===== config.mk =====
export PLATFORM = ihp-sg13g2
export DESIGN_NAME = keypad_scan_debounce_flat
export DESIGN_NICKNAME = d
export VERILOG_FILES = /design/src/rtl/keypad_pkg.sv /design/src/rtl/keypad_scan_debounce_if.sv /design/src/rtl/sync_2ff.sv /design/src/rtl/keypad_scan_debounce.sv /design/src/flat_wrapper.sv
export SDC_FILE = /design/constraint.sdc
export NUM_CORES = 1
export LEC_CHECK = 0
export CAP_MARGIN = 40
export CORE_MARGIN = 17
export CORE_UTILIZATION = 35
export DETAILED_ROUTE_END_ITERATION = 12
export DONT_BUFFER_PORTS = 1
export HOLD_SLACK_MARGIN = 0.06
export SLEW_MARGIN = 20
export SYNTH_ARGS = -nofsm -noshare
export SYNTH_HDL_FRONTEND = slang
export SYNTH_SLANG_ARGS = --single-unit

===== constraint.sdc =====
create_clock -name clk -period 1.3 [get_ports clk]
set_input_delay 0.325 -clock clk [delete_from_list [all_inputs] [get_ports clk]]
set_output_delay 0.325 -clock clk [all_outputs]
set_load 0.01 [all_outputs]

===== src/rtl/keypad_pkg.sv =====
// Shared types and helpers for the keypad scanner: matrix geometry, FSM states
// and the row-pattern decoder.
package keypad_pkg;

    localparam int unsigned NUM_ROWS = 4;
    localparam int unsigned NUM_COLS = 4;
    localparam int unsigned KEY_W    = 4;

    typedef enum logic [1:0] {
        SCAN,
        PRESS_DB,
        HELD,
        RELEASE_DB
    } state_e;

    // Returns {valid_single, row_idx[1:0]}; rows are active-low.
    function automatic logic [2:0] row_decode(input logic [NUM_ROWS-1:0] rows);
        logic [2:0]  res;
        int unsigned lows;
        res  = 3'b000;
        lows = 0;
        for (int i = 0; i < NUM_ROWS; i++) begin
            if (!rows[i]) begin
                lows++;
                res[1:0] = i[1:0];
            end
        end
        res[2] = (lows == 1);
        return res;
    endfunction

endpackage


===== src/rtl/keypad_scan_debounce_if.sv =====
// Keypad matrix lines plus the accepted-key outputs. The master side is the
// scanner; the slave side is the keypad and the downstream consumer.
interface keypad_scan_debounce_if;
    import keypad_pkg::*;

    logic [NUM_ROWS-1:0]          row_in;
    logic [NUM_COLS-1:0]          col_out;
    logic [NUM_ROWS*NUM_COLS-1:0] onehot;
    logic [KEY_W-1:0]             key_idx;
    logic                         key_valid;

    modport master (
        input  row_in,
        output col_out,
        output onehot,
        output key_idx,
        output key_valid
    );

    modport slave (
        output row_in,
        input  col_out,
        input  onehot,
        input  key_idx,
        input  key_valid
    );

endinterface


===== src/rtl/sync_2ff.sv =====
// Two-flop synchronizer for asynchronous inputs; resets to all-ones so that
// idle (pulled-up) lines read as released.
module sync_2ff #(
    parameter int unsigned Width = 4
) (
    input  logic             clk,
    input  logic             rst_n,
    input  logic [Width-1:0] d_i,
    output logic [Width-1:0] q_o
);

    logic [Width-1:0] meta_q;
    logic [Width-1:0] sync_q;

    always_ff @(posedge clk or negedge rst_n) begin
        if (!rst_n) begin
            meta_q <= '1;
            sync_q <= '1;
        end else begin
            meta_q <= d_i;
            sync_q <= meta_q;
        end
    end

    assign q_o = sync_q;

endmodule


===== src/rtl/keypad_scan_debounce.sv =====
// 4x4 keypad column scanner with press/release debounce; holds the last
// accepted key as a one-hot code and pulses key_valid once per accepted press.
module keypad_scan_debounce
    import keypad_pkg::*;
#(
    parameter int unsigned SCAN_DIV       = 50000,
    parameter int unsigned DEBOUNCE_SCANS = 8,
    parameter int unsigned CNT_W          = 16
) (
    input logic                    clk,
    input logic                    rst_n,
    keypad_scan_debounce_if.master kp
);

    localparam int unsigned NumKeys = NUM_ROWS * NUM_COLS;
    localparam int unsigned DbW     = $clog2(DEBOUNCE_SCANS + 1);

    localparam logic [CNT_W-1:0]    CntLast  = CNT_W'(SCAN_DIV - 1);
    localparam logic [DbW-1:0]      DbTarget = DbW'(DEBOUNCE_SCANS);
    localparam logic [NUM_COLS-1:0] ColOne   = 1;
    localparam logic [NumKeys-1:0]  KeyOne   = 1;

    state_e             state_q, state_d;
    logic [CNT_W-1:0]   cnt_q, cnt_d;
    logic [1:0]         col_q, col_d;
    logic [1:0]         cand_row_q, cand_row_d;
    logic [DbW-1:0]     db_q, db_d;
    logic [NumKeys-1:0] onehot_q, onehot_d;
    logic [KEY_W-1:0]   key_idx_q, key_idx_d;
    logic               key_valid_q, key_valid_d;

    logic [NUM_ROWS-1:0] rows_s;
    logic [2:0]          dec;
    logic                tick, single, none;
    logic [1:0]          row_idx;
    logic [DbW-1:0]      db_inc;

    sync_2ff #(
        .Width(NUM_ROWS)
    ) u_row_sync (
        .clk  (clk),
        .rst_n(rst_n),
        .d_i  (kp.row_in),
        .q_o  (rows_s)
    );

    assign dec     = row_decode(rows_s);
    assign single  = dec[2];
    assign row_idx = dec[1:0];
    assign none    = (rows_s == '1);
    assign tick    = (cnt_q == CntLast);
    assign db_inc  = (db_q == DbTarget) ? db_q : db_q + 1'b1;

    always_comb begin
        state_d     = state_q;
        cnt_d       = tick ? '0 : cnt_q + 1'b1;
        col_d       = col_q;
        cand_row_d  = cand_row_q;
        db_d        = db_q;
        onehot_d    = onehot_q;
        key_idx_d   = key_idx_q;
        key_valid_d = 1'b0;

        if (tick) begin
            unique case (state_q)
                SCAN: begin
                    if (single) begin
                        cand_row_d = row_idx;
                        db_d       = DbW'(1);
                        state_d    = PRESS_DB;
                    end else begin
                        col_d = col_q + 1'b1;
                    end
                end
                PRESS_DB: begin
                    if (single && (row_idx == cand_row_q)) begin
                        db_d = db_inc;
                        if (db_inc == DbTarget) begin
                            onehot_d    = KeyOne << {col_q, cand_row_q};
                            key_idx_d   = {col_q, cand_row_q};
                            key_valid_d = 1'b1;
                            state_d     = HELD;
                        end
                    end else begin
                        db_d    = '0;
                        col_d   = col_q + 1'b1;
                        state_d = SCAN;
                    end
                end
                HELD: begin
                    if (none) begin
                        db_d    = DbW'(1);
                        state_d = RELEASE_DB;
                    end
                end
                RELEASE_DB: begin
                    if (none) begin
                        db_d = db_inc;
                        if (db_inc == DbTarget) begin
                            db_d    = '0;
                            col_d   = col_q + 1'b1;
                            state_d = SCAN;
                        end
                    end else begin
                        state_d = HELD;
                    end
                end
                default: state_d = SCAN;
            endcase
        end
    end

    always_ff @(posedge clk or negedge rst_n) begin
        if (!rst_n) begin
            state_q     <= SCAN;
            cnt_q       <= '0;
            col_q       <= '0;
            cand_row_q  <= '0;
            db_q        <= '0;
            onehot_q    <= '0;
            key_idx_q   <= '0;
            key_valid_q <= 1'b0;
        end else begin
            state_q     <= state_d;
            cnt_q       <= cnt_d;
            col_q       <= col_d;
            cand_row_q  <= cand_row_d;
            db_q        <= db_d;
            onehot_q    <= onehot_d;
            key_idx_q   <= key_idx_d;
            key_valid_q <= key_valid_d;
        end
    end

    assign kp.col_out   = ~(ColOne << col_q);
    assign kp.onehot    = onehot_q;
    assign kp.key_idx   = key_idx_q;
    assign kp.key_valid = key_valid_q;

endmodule

===== src/flat_wrapper.sv =====
// flat-port wrapper written by rule: the top's interface ports become plain ports
module keypad_scan_debounce_flat import keypad_pkg::*;
#(
    parameter int unsigned SCAN_DIV       = 50000,
    parameter int unsigned DEBOUNCE_SCANS = 8,
    parameter int unsigned CNT_W          = 16
)
  (clk, rst_n, kp_row_in, kp_col_out, kp_onehot, kp_key_idx, kp_key_valid);
  keypad_scan_debounce_if kp_i ();
  input logic clk;
  input logic rst_n;
  input wire logic [$bits(kp_i.row_in)-1:0] kp_row_in;
  output wire logic [$bits(kp_i.col_out)-1:0] kp_col_out;
  output wire logic [$bits(kp_i.onehot)-1:0] kp_onehot;
  output wire logic [$bits(kp_i.key_idx)-1:0] kp_key_idx;
  output wire logic [$bits(kp_i.key_valid)-1:0] kp_key_valid;
  assign kp_i.row_in = kp_row_in;
  assign kp_col_out = kp_i.col_out;
  assign kp_onehot = kp_i.onehot;
  assign kp_key_idx = kp_i.key_idx;
  assign kp_key_valid = kp_i.key_valid;
  keypad_scan_debounce #(.SCAN_DIV(SCAN_DIV), .DEBOUNCE_SCANS(DEBOUNCE_SCANS), .CNT_W(CNT_W)) u_core (.clk(clk), .rst_n(rst_n), .kp(kp_i));
endmodule

==> results.json, run 1 <==
{
  "num_rows": 31,
  "reg2reg_slack_ns": 0.007,
  "critPathTopFamily": "compound AO/OA/AOI/OAI gates",
  "drt_iter0_drc": 71,
  "max_stage_delay_ns": 0.24,
  "clockRootBuffer": "buf_4",
  "gp_congestion": 0.447,
  "holdWs_ns": 0.130,
  "wl_um": 7420,
  "cp-startpoint": "u_core.u_row_sync.q_o[3]",
  "powerDensity_mw_per_mm2": 550,
  "worstMarginPinSlew_ns": 0.247,
  "syn_to_final_growth_pct": 5.61,
  "n_antenna_cell": 0,
  "syn_inst": 261,
  "finalPower_uw": 2930,
  "clock_skew_ns": 0.00819,
  "portBuffers": 0,
  "critPathLaunchType": "register",
  "first_pass_iters": 4,
  "initial_core_util": 0.360,
  "maxCapViolCount": 0,
  "netlist_area_mm2": 0.00505,
  "rr_startpoint": "u_core.u_row_sync.q_o[3]",
  "path_cells": "buf_2 -> xor2_1 -> mux2_1 -> a221oi_1 -> nand2b_2 -> buf_1 -> nand2_1 -> o21ai_1",
  "fin_crit_sh": 0.995,
  "wl_per_cell_um": 24.6,
  "antenna_found_initial": 0,
  "status": "complete, no violations",
  "insertion_delay_ns": 0.24,
  "final_max_slew_viol_count": 0,
  "cts_buffers": 9,
  "setup_viol": 0,
  "vias": 1868,
  "peakVddDrop_mv": 4.75,
  "vias_per_cell": 6.21,
  "p_sw_uw": 374,
  "drive_above_1_share": 0.123,
  "crit_required_ns": 1.42,
  "post-dp-hpwl_um": 5370,
  "rsz0062_at_grt": "yes",
  "coreArea_mm2": 0.0140,
  "tapCellCount": 0,
  "pwr-share-comb": 0.016,
  "relSlewSlack": 0.902,
  "ant_nets": 0,
  "avgSynthCellArea_um2": 19.3,
  "grt_pass1_wl_um": 12000,
  "grt_pass1_vias": 1923,
  "swShare": 0.128,
  "grt_start_max_net_pins": 56,
  "clkSlewWorstSetupHoldPaths_ns": 0.05,
  "n_fill_cell": 856,
  "critPathMaxFanout": 7,
  "ys_ff_latch": 55,
  "pwr-share-clk": 0.205,
  "crit_cells": 8,
  "synth.net_count": 267,
  "hold_viol_final": 0,
  "synth_area_leaders": "dfrbpq_1 53%, mux2_1 8.3%, xnor2_1 4.0%, nor2_1 3.7%, buf_16 2.7%",
  "leakage_uw": 0.567,
  "cts_sinks": 55,
  "endpoint_kind": "register",
  "globalRouteOverflowTotal": 0,
  "slowest_stage": "a221oi_1",
  "yosysWarnings": 1,
  "r2r-end": "u_core.db_q[2]",
  "final_common_cell": "dfrbpq_1",
  "p_seq_frac": 0.779,
  "critPathArrivalTime_ns": 1.41,
  "reg2reg_depth": 8,
  "intPower_uw": 2560,
  "final_net_count": 308,
  "holdCritPathClass": "input port to register",
  "yosys.area.top_type_share": 0.534,
  "die_w_um": 154,
  "final.min_clock_period_ns": 1.29,
  "drv_fanout": 0,
  "synth_area_leader_cell": "dfrbpq_1",
  "max_freq_ghz": 0.773,
  "grtUsageTotal": 0.0447,
  "cts_tree": "built",
  "htree_levels": 3,
  "endpoint": "u_core.db_q[2]",
  "ioPinCount": 31,
  "cp_num_buf_inv": 2,
  "seq_area_frac_synth": 0.534,
  "critPathKind": "register to register",
  "cts_buffer_depth": 2,
  "die_area_mm2": 0.0237,
  "final_cell_mix": "51 x dfrbpq_1, 41 x buf_1, 26 x nor2_1",
  "synth.distinct_cells": 36,
  "drc_errors": 0,
  "yosys_most_used_dff": "dfrbpq_1",
  "die_h_um": 154
}
logic make-up after synthesis:
group	share of synthesized area
multiplexers	0.0827
AO/OA/AOI/OAI	0.0672
XOR/XNOR	0.0546
flip-flops	0.534
AND/OR/NAND/NOR	0.184
buffers and inverters	0.0780
layer usage:
metal	vias up	global-route usage	part of all wire	routed length (um)
Metal1	1003	-	-	-
Metal2	844	0.116	0.54	3980
Metal3	21	0.0682	0.45	3320
Metal4	0	0.000578	0.017	124
Metal5	-	0	0	0
sequential cells by signal (all words and copies together), names as in the netlist:
register                  flops
u_core.kp.key_idx             4
u_core.kp.key_valid           1
u_core.state_q                2
u_core.u_row_sync.q_o         4
u_core.db_q                   4
u_core.kp.onehot             16
u_core.cnt_q                 16
u_core.u_row_sync.meta_q      4
u_core.cand_row_q             2
u_core.col_q                  2
worst min path at each step:
stage                                   to  slack (ns)                         from  cells after the start
2_1_floorplan     u_core.u_row_sync.q_o[0]        0.18  u_core.u_row_sync.meta_q[0]                      0
5_1_grt        u_core.u_row_sync.meta_q[3]        0.10                 kp_row_in[3]                      1
4_1_cts        u_core.u_row_sync.meta_q[3]        0.12                 kp_row_in[3]                      1
6_report       u_core.u_row_sync.meta_q[3]        0.13                 kp_row_in[3]                      1
3_5_place_dp      u_core.u_row_sync.q_o[3]        0.18  u_core.u_row_sync.meta_q[3]                      0
3_3_place_gp      u_core.u_row_sync.q_o[3]        0.19  u_core.u_row_sync.meta_q[3]                      0
cells in the mapped netlist (2+ instances only):
master and instances:
and2_1 3, nor4_1 6, a21oi_1 8, dfrbpq_1 55
nand4_1 3, nor2_2 2, nor2b_1 3, buf_2 6
nor3_1 7, nand3_1 9, nand2b_1 8, buf_8 3
buf_1 3, or2_1 6, xnor2_1 14, a221oi_1 2
a21o_1 8, inv_1 15, xor2_1 5, a22oi_1 5
nand2_1 14, nor2_1 26, o21ai_1 9, buf_4 2
mux2_1 23, nor3_2 4, buf_16 3
repair_timing:
action,4_1_cts,5_1_grt
hold buffers,0,0
setup buffers,1,10
endpoints found under the hold margin,0,0
pin swaps,1,8
cloned,0,0
resized for setup,2,14
endpoints found under the setup margin,20,31
metrics by stage:
stage,std cells,TNS [ns],area [um2],util,setup WS (ns)
floorplan,261,0,5050,-,0.0189
global placement,280,0,5010,0.358,0.0107
detailed placement,280,-0.652,5010,0.358,-0.0388
CTS,291,0,5160,0.368,0.00167
global route,301,-1.17,5330,0.381,-0.0726
finish,301,0,5330,0.381,0.00711
area by class of cell:
type,count,area (um2),share of cell area
Sequential cell,55,2700,0.507
Inverter,15,81.6,0.0153
Timing Repair Buffer,47,401,0.0752
Multi-Input combinational cell,174,2010,0.377
Clock buffer,9,131,0.0245
Clock inverter,1,5.44,0.00102
power groups by stage:
stage	Sequential, uW	Combinational, uW	Clock, uW
2_1_floorplan	2310	44.5	0
3_3_place_gp	2310	39.1	0
3_5_place_dp	2310	40.8	0
4_1_cts	2280	41.1	627
5_1_grt	2280	52.0	693
6_report	2280	47.1	601
worst reg2reg max path, delay by kind of cell, from the launching register on:
| family | cells | stage delay, ns |
|---|---|---|
| and+or+nand+nor | 2 | 0.23 |
| muxes | 1 | 0.13 |
| DFF | 1 | 0.22 |
| xor gates and xnor gates | 1 | 0.11 |
| AOI/OAI and AO/OA | 2 | 0.29 |
| buffers and inverters | 2 | 0.20 |
Power figures use the tool's default switching activity.
==> inputs of run 2 (changes only) <==
Settings changed: ABC_AREA set to 1, CORE_UTILIZATION 35 to 55, PLACE_DENSITY set to 0.77.
==> run 2 against run 1 <==
Compared with the run above: the flow now finishes with violations (negative setup slack); synthesized area is 11% lower; fmax is 3.2% lower; critical path depth is 1 higher; largest power group unchanged.
==> results.json, run 2 <==
{
  "status": "finished with violations",
  "violations": "negative setup slack",
  "maxCapViolCount": 0,
  "seq_area_frac_synth": 0.599,
  "gp_congestion": 0.463,
  "rr_startpoint": "u_core.cnt_q[0]",
  "max_freq_ghz": 0.749,
  "portBuffers": 0,
  "tns_ns": -0.0873,
  "final_common_cell": "nand2_1",
  "final_net_count": 324,
  "synth.net_count": 281,
  "endpoint_kind": "register",
  "htree_levels": 3,
  "ioPinCount": 31,
  "setup_viol": 5,
  "leakage_uw": 0.198,
  "cts_buffer_depth": 2,
  "cts_tree": "built",
  "hold_buffers": 0,
  "grtUsageTotal": 0.0613,
  "wl_metal2_um": 3750,
  "critPathTopFamily": "simple AND/OR/NAND/NOR gates",
  "n_antenna_cell": 0,
  "wl_metal4_um": 124,
  "dr.max_layer_used": "Metal4",
  "clock_skew_ns": 0.00903,
  "wl_per_cell_um": 21.5,
  "reg2reg_slack_ns": -0.03,
  "coreArea_mm2": 0.00780,
  "initial_core_util": 0.576,
  "netlist_area_mm2": 0.00450,
  "die_area_mm2": 0.0155,
  "final.min_clock_period_ns": 1.33,
  "metal3WireLength_um": 2940,
  "final_cell_mix": "55 x nand2_1, 49 x dfrbpq_1, 38 x inv_1",
  "fin_crit_sh": 1.03,
  "crit_path_frequent_cell": "nor3_2",
  "critPathLaunchType": "register",
  "hold_viol_final": 0,
  "slowest_stage": "nand4_1",
  "peakVddDrop_mv": 6.20,
  "yosys_most_used_dff": "dfrbpq_1",
  "endpoint": "u_core.cnt_q[15]",
  "clockRootBuffer": "buf_4",
  "wl_um": 6810,
  "yosysWarnings": 1,
  "relSlewSlack": 0.911,
  "num_rows": 23,
  "multi_input_area_mm2": 0.00160,
  "ys_ff_latch": 55,
  "r2r-end": "u_core.cnt_q[15]",
  "crit_required_ns": 1.41,
  "drc_errors": 0,
  "die_h_um": 124,
  "grt_pass1_vias": 1798,
  "yosys.area.top_type_share": 0.599,
  "cts_sinks": 55,
  "vias": 1882,
  "critPathKind": "register to register",
  "rsz0062_at_grt": "yes",
  "cp-startpoint": "u_core.cnt_q[0]",
  "vias_per_cell": 5.94,
  "reg2reg_depth": 9,
  "holdCritPathClass": "input port to register",
  "synth_area_leader_cell": "dfrbpq_1",
  "powerDensity_mw_per_mm2": 572,
  "die_w_um": 124,
  "drive_above_1_share": 0.142,
  "path_cells": "nand2_2 -> nor3_2 -> nand4_1 -> nor3_2 -> nand4_1 -> buf_2 -> nor3_2 -> nor2_1 -> nor2_1",
  "syn_to_final_growth_pct": 12.4,
  "grt_start_max_net_pins": 56,
  "worstMarginPinSlew_ns": 0.223,
  "final_util": 0.648,
  "clkSlewWorstSetupHoldPaths_ns": 0.05,
  "yosysMostFrequentCell": "nand2_1",
  "fin_ws_ns": -0.0350,
  "grt_pass1_wl_um": 10700,
  "insertion_delay_ns": 0.24,
  "globalRouteOverflowTotal": 0,
  "final_max_slew_viol_count": 0,
  "tapCellCount": 0,
  "n_fill_cell": 382,
  "first_pass_iters": 4,
  "synth.distinct_cells": 25,
  "max_stage_delay_ns": 0.23,
  "cts_buffers": 9,
  "syn_inst": 275,
  "drt_iter0_drc": 109,
  "drv_fanout": 0,
  "antenna_found_initial": 0,
  "crit_cells": 9,
  "ant_nets": 0,
  "avgSynthCellArea_um2": 16.3,
  "synth_area_leaders": "dfrbpq_1 60%, nand2_1 9.7%, o21ai_1 6.7%, inv_1 4.8%, nor2_1 4.0%",
  "regArea_mm2": 0.00271,
  "post-dp-hpwl_um": 4800,
  "critPathArrivalTime_ns": 1.45,
  "synth_common_cells": "60 x nand2_1, 55 x dfrbpq_1, 40 x inv_1",
  "cp_num_buf_inv": 1,
  "critPathMaxFanout": 6
}
run 2: cell types whose count changed in the layout (fill, tap and decap cells not counted), moves of 7 or more:
cell / previous run / this run
mux2_1: 23 / 0
nand2_1: 14 / 55
a21o_1: 8 / 1
o21ai_1: 9 / 33
buf_1: 41 / 27
inv_1: 16 / 38
run 2: through the flow:
stage | std cells | setup WS [ns] | instance area (um2) | total power, uW | hold slack, ns
after floorplan | 275 | 0.0118 | 4500 | 2320 | 0.184
after global placement | 295 | -0.0113 | 4660 | 2320 | 0.185
after detailed placement | 295 | -0.0227 | 4660 | 2320 | 0.186
after CTS | 306 | -0.00169 | 4820 | 2900 | 0.124
after global routing | 317 | -0.162 | 5050 | 2980 | 0.0972
final | 317 | -0.0350 | 5050 | 2890 | 0.134
run 2: worst min-delay path by stage:
stage                                            from                           to  slack, ns  depth (start not counted)
after CTS                                kp_row_in[3]  u_core.u_row_sync.meta_q[3]       0.12                          1
after global placement    u_core.u_row_sync.meta_q[2]     u_core.u_row_sync.q_o[2]       0.18                          0
final                                    kp_row_in[0]  u_core.u_row_sync.meta_q[0]       0.13                          1
after global routing                     kp_row_in[3]  u_core.u_row_sync.meta_q[3]        0.1                          1
after floorplan           u_core.u_row_sync.meta_q[0]     u_core.u_row_sync.q_o[0]       0.18                          0
after detailed placement  u_core.u_row_sync.meta_q[2]     u_core.u_row_sync.q_o[2]       0.19                          0
run 2: area by class of cell:
class	count	area share
Clock buffer	9	0.0258
Clock inverter	1	0.00108
Inverter	40	0.0441
Multi-Input combinational cell	174	0.316
Sequential cell	55	0.535
Timing Repair Buffer	38	0.0779
run 2: cells by family after synthesis:
kind of cell / synth area share
AND/OR/NAND/NOR: 0.217
AO/OA/AOI/OAI: 0.0880
flip-flops: 0.599
XOR/XNOR: 0.0355
buffers and inverters: 0.0605
run 2: power breakdown:
group | switching (uW) | total [uW] | internal [uW]
clock | 335 | 593 | 257
sequential | 2.82 | 2280 | 2280
combinational | 10.5 | 18.8 | 8.22
run 2: routing by layer:
metal,up-vias,track usage
Metal3,37,0.0977
Metal4,0,0
Metal2,840,0.154
Metal1,1005,-
Metal5,-,0
run 2: what timing repair did:
action | CTS | global route
pin swaps | 1 | 29
endpoints found under the setup margin | 19 | 34
setup buffers | 1 | 13
resized for setup | 2 | 31
==> inputs of run 3 (changes only) <==
Settings changed: CORE_UTILIZATION 55 to 25, PLACE_DENSITY 0.77 to unset, RECOVER_POWER set to 25, REMOVE_ABC_BUFFERS set to 1.
==> run 3 against run 2 <==
Compared with the run above: the flow still finishes with violations (negative setup slack); critical path type unchanged; count of clock-buffer cells in the layout is the same; sequential power barely moved; highest routed layer unchanged; sequential share of layout area fell by 0.077 points; critical endpoint is now u_core.cnt_q[14]; critical path depth up 1; total power up 0.31%; fmax shrank 0.23%.
==> results.json, run 3 (synthesis results as in run 2) <==
{
  "die_w_um": 168,
  "grt_pass1_vias": 1956,
  "n_fill_cell": 1152,
  "max_stage_delay_ns": 0.21,
  "die_h_um": 168,
  "num_rows": 34,
  "crit_cells": 10,
  "p_sw_uw": 359,
  "crit_required_ns": 1.42,
  "grt_start_max_net_pins": 56,
  "leakage_uw": 0.773,
  "endpoint_kind": "register",
  "maxCapViolCount": 0,
  "regArea_mm2": 0.00271,
  "intPower_uw": 2540,
  "status": "finished with violations",
  "final_common_cell": "nand2_1",
  "critPathTopFamily": "simple AND/OR/NAND/NOR gates",
  "path_cells": "nand2_2 -> nor3_2 -> nand4_1 -> nor3_2 -> nand4_1 -> buf_2 -> nor2_2 -> nand2_1 -> nand2_1 -> nor2_1",
  "rsz0062_at_grt": "yes",
  "holdCritPathClass": "input port to register",
  "grt_pass1_wl_um": 11200,
  "fin_crit_sh": 1.03,
  "cts_sinks": 55,
  "cp-startpoint": "u_core.cnt_q[0]",
  "max_freq_ghz": 0.747,
  "top_usage_layer": "Metal2",
  "n_antenna_cell": 0,
  "gr-usage-metal3": 0.0657,
  "peakVddDrop_mv": 5.06,
  "r2r-end": "u_core.cnt_q[14]",
  "gp_congestion": 0.468,
  "swShare": 0.124,
  "globalRouteOverflowTotal": 0,
  "final_util": 0.295,
  "syn_to_final_growth_pct": 12.6,
  "hold_buffers": 0,
  "drt_iter0_drc": 96,
  "ant_nets": 0,
  "rr_startpoint": "u_core.cnt_q[0]",
  "tapCellCount": 0,
  "first_pass_iters": 4,
  "grt_use_metal4": 0,
  "antenna_found_initial": 0,
  "wl_metal2_um": 3480,
  "fin_ws_ns": -0.0380,
  "wl_um": 7130,
  "critPathKind": "register to register",
  "pwr-share-clk": 0.208,
  "pwr-share-comb": 0.006,
  "htree_levels": 3,
  "reg2reg_depth": 10,
  "vias_per_cell": 5.84,
  "globalRoutemetal2Util": 0.0748,
  "critPathArrivalTime_ns": 1.46,
  "initial_core_util": 0.262,
  "final_max_slew_viol_count": 0,
  "powerDensity_mw_per_mm2": 573,
  "clkSlewWorstSetupHoldPaths_ns": 0.05,
  "drv_fanout": 0,
  "die_area_mm2": 0.0283,
  "clockRootBuffer": "buf_4",
  "portBuffers": 0,
  "wl_per_cell_um": 22.4,
  "clock_skew_ns": 0.00601,
  "grtUsageTotal": 0.0350,
  "p_seq_frac": 0.786,
  "cp_num_buf_inv": 1,
  "drc_errors": 0,
  "holdWs_ns": 0.136,
  "setup_viol": 3,
  "violations": "negative setup slack",
  "cts_tree": "built",
  "wl_metal4_um": 125,
  "slowest_stage": "nand4_1",
  "metal3WireLength_um": 3530,
  "vias": 1864,
  "insertion_delay_ns": 0.24,
  "cts_buffer_depth": 2,
  "coreArea_mm2": 0.0171,
  "relSlewSlack": 0.907,
  "critPathLaunchType": "register",
  "multi_input_area_mm2": 0.00159,
  "post-dp-hpwl_um": 5100,
  "critPathMaxFanout": 5,
  "final_net_count": 326,
  "ioPinCount": 31,
  "endpoint": "u_core.cnt_q[14]",
  "final_cell_mix": "59 x nand2_1, 49 x dfrbpq_1, 39 x inv_1",
  "drive_above_1_share": 0.122,
  "final.min_clock_period_ns": 1.34,
  "reg2reg_slack_ns": -0.04,
  "worstMarginPinSlew_ns": 0.234,
  "hold_viol_final": 0,
  "cts_buffers": 9
}
[run 3: repair_timing]
action | in CTS | in global routing
setup buffers | 0 | 11
pin swaps | 1 | 22
gates resized for setup | 2 | 29
setup endpoints to repair | 14 | 33
gates cloned | 0 | 0
hold endpoints to repair | 0 | 0
[run 3: layer usage]
metal / vias up / share of wire
Metal1: 1011 / -
Metal3: 17 / 0.49
Metal2: 836 / 0.49
Metal5: - / 0
Metal4: 0 / 0.018
[run 3: power groups by stage]
stage	Clock, uW	Sequential [uW]	Combinational [uW]
after floorplan	0	2300	11.9
after global placement	0	2300	14.3
after detailed placement	0	2300	15.1
after CTS	627	2270	15.6
after global routing	699	2270	19.7
final	604	2280	17.6
[run 3: final cells by class]
| type | instances | area share |
|---|---|---|
| Timing Repair Buffer | 40 | 0.0803 |
| Sequential cell | 55 | 0.534 |
| Clock buffer | 9 | 0.0258 |
| Clock inverter | 1 | 0.00108 |
| Multi-Input combinational cell | 174 | 0.315 |
| Inverter | 40 | 0.0437 |
[run 3: per-stage QoR]
| step | TNS (ns) | setup slack [ns] | cells | total power, uW | cell area [um2] |
|---|---|---|---|---|---|
| after global routing | -1.52 | -0.179 | 319 | 2990 | 5060 |
| final | -0.0600 | -0.0380 | 319 | 2900 | 5060 |
| after floorplan | -11.59 | -0.592 | 269 | 2320 | 4440 |
| after global placement | 0 | 0.0657 | 298 | 2320 | 4670 |
| after CTS | 0 | 0.0143 | 308 | 2910 | 4810 |
| after detailed placement | -0.119 | -0.0437 | 298 | 2320 | 4670 |
[run 3: how the worst min path moves through the flow]
stage | start | to | slack [ns] | cells past startpoint
global placement | u_core.u_row_sync.meta_q[0] | u_core.u_row_sync.q_o[0] | 0.20 | 0
global route | kp_row_in[0] | u_core.u_row_sync.meta_q[0] | 0.09 | 1
detailed placement | u_core.u_row_sync.meta_q[3] | u_core.u_row_sync.q_o[3] | 0.19 | 0
CTS | kp_row_in[1] | u_core.u_row_sync.meta_q[1] | 0.12 | 1
floorplan | u_core.u_row_sync.meta_q[0] | u_core.u_row_sync.q_o[0] | 0.18 | 0
finish | kp_row_in[1] | u_core.u_row_sync.meta_q[1] | 0.14 | 1
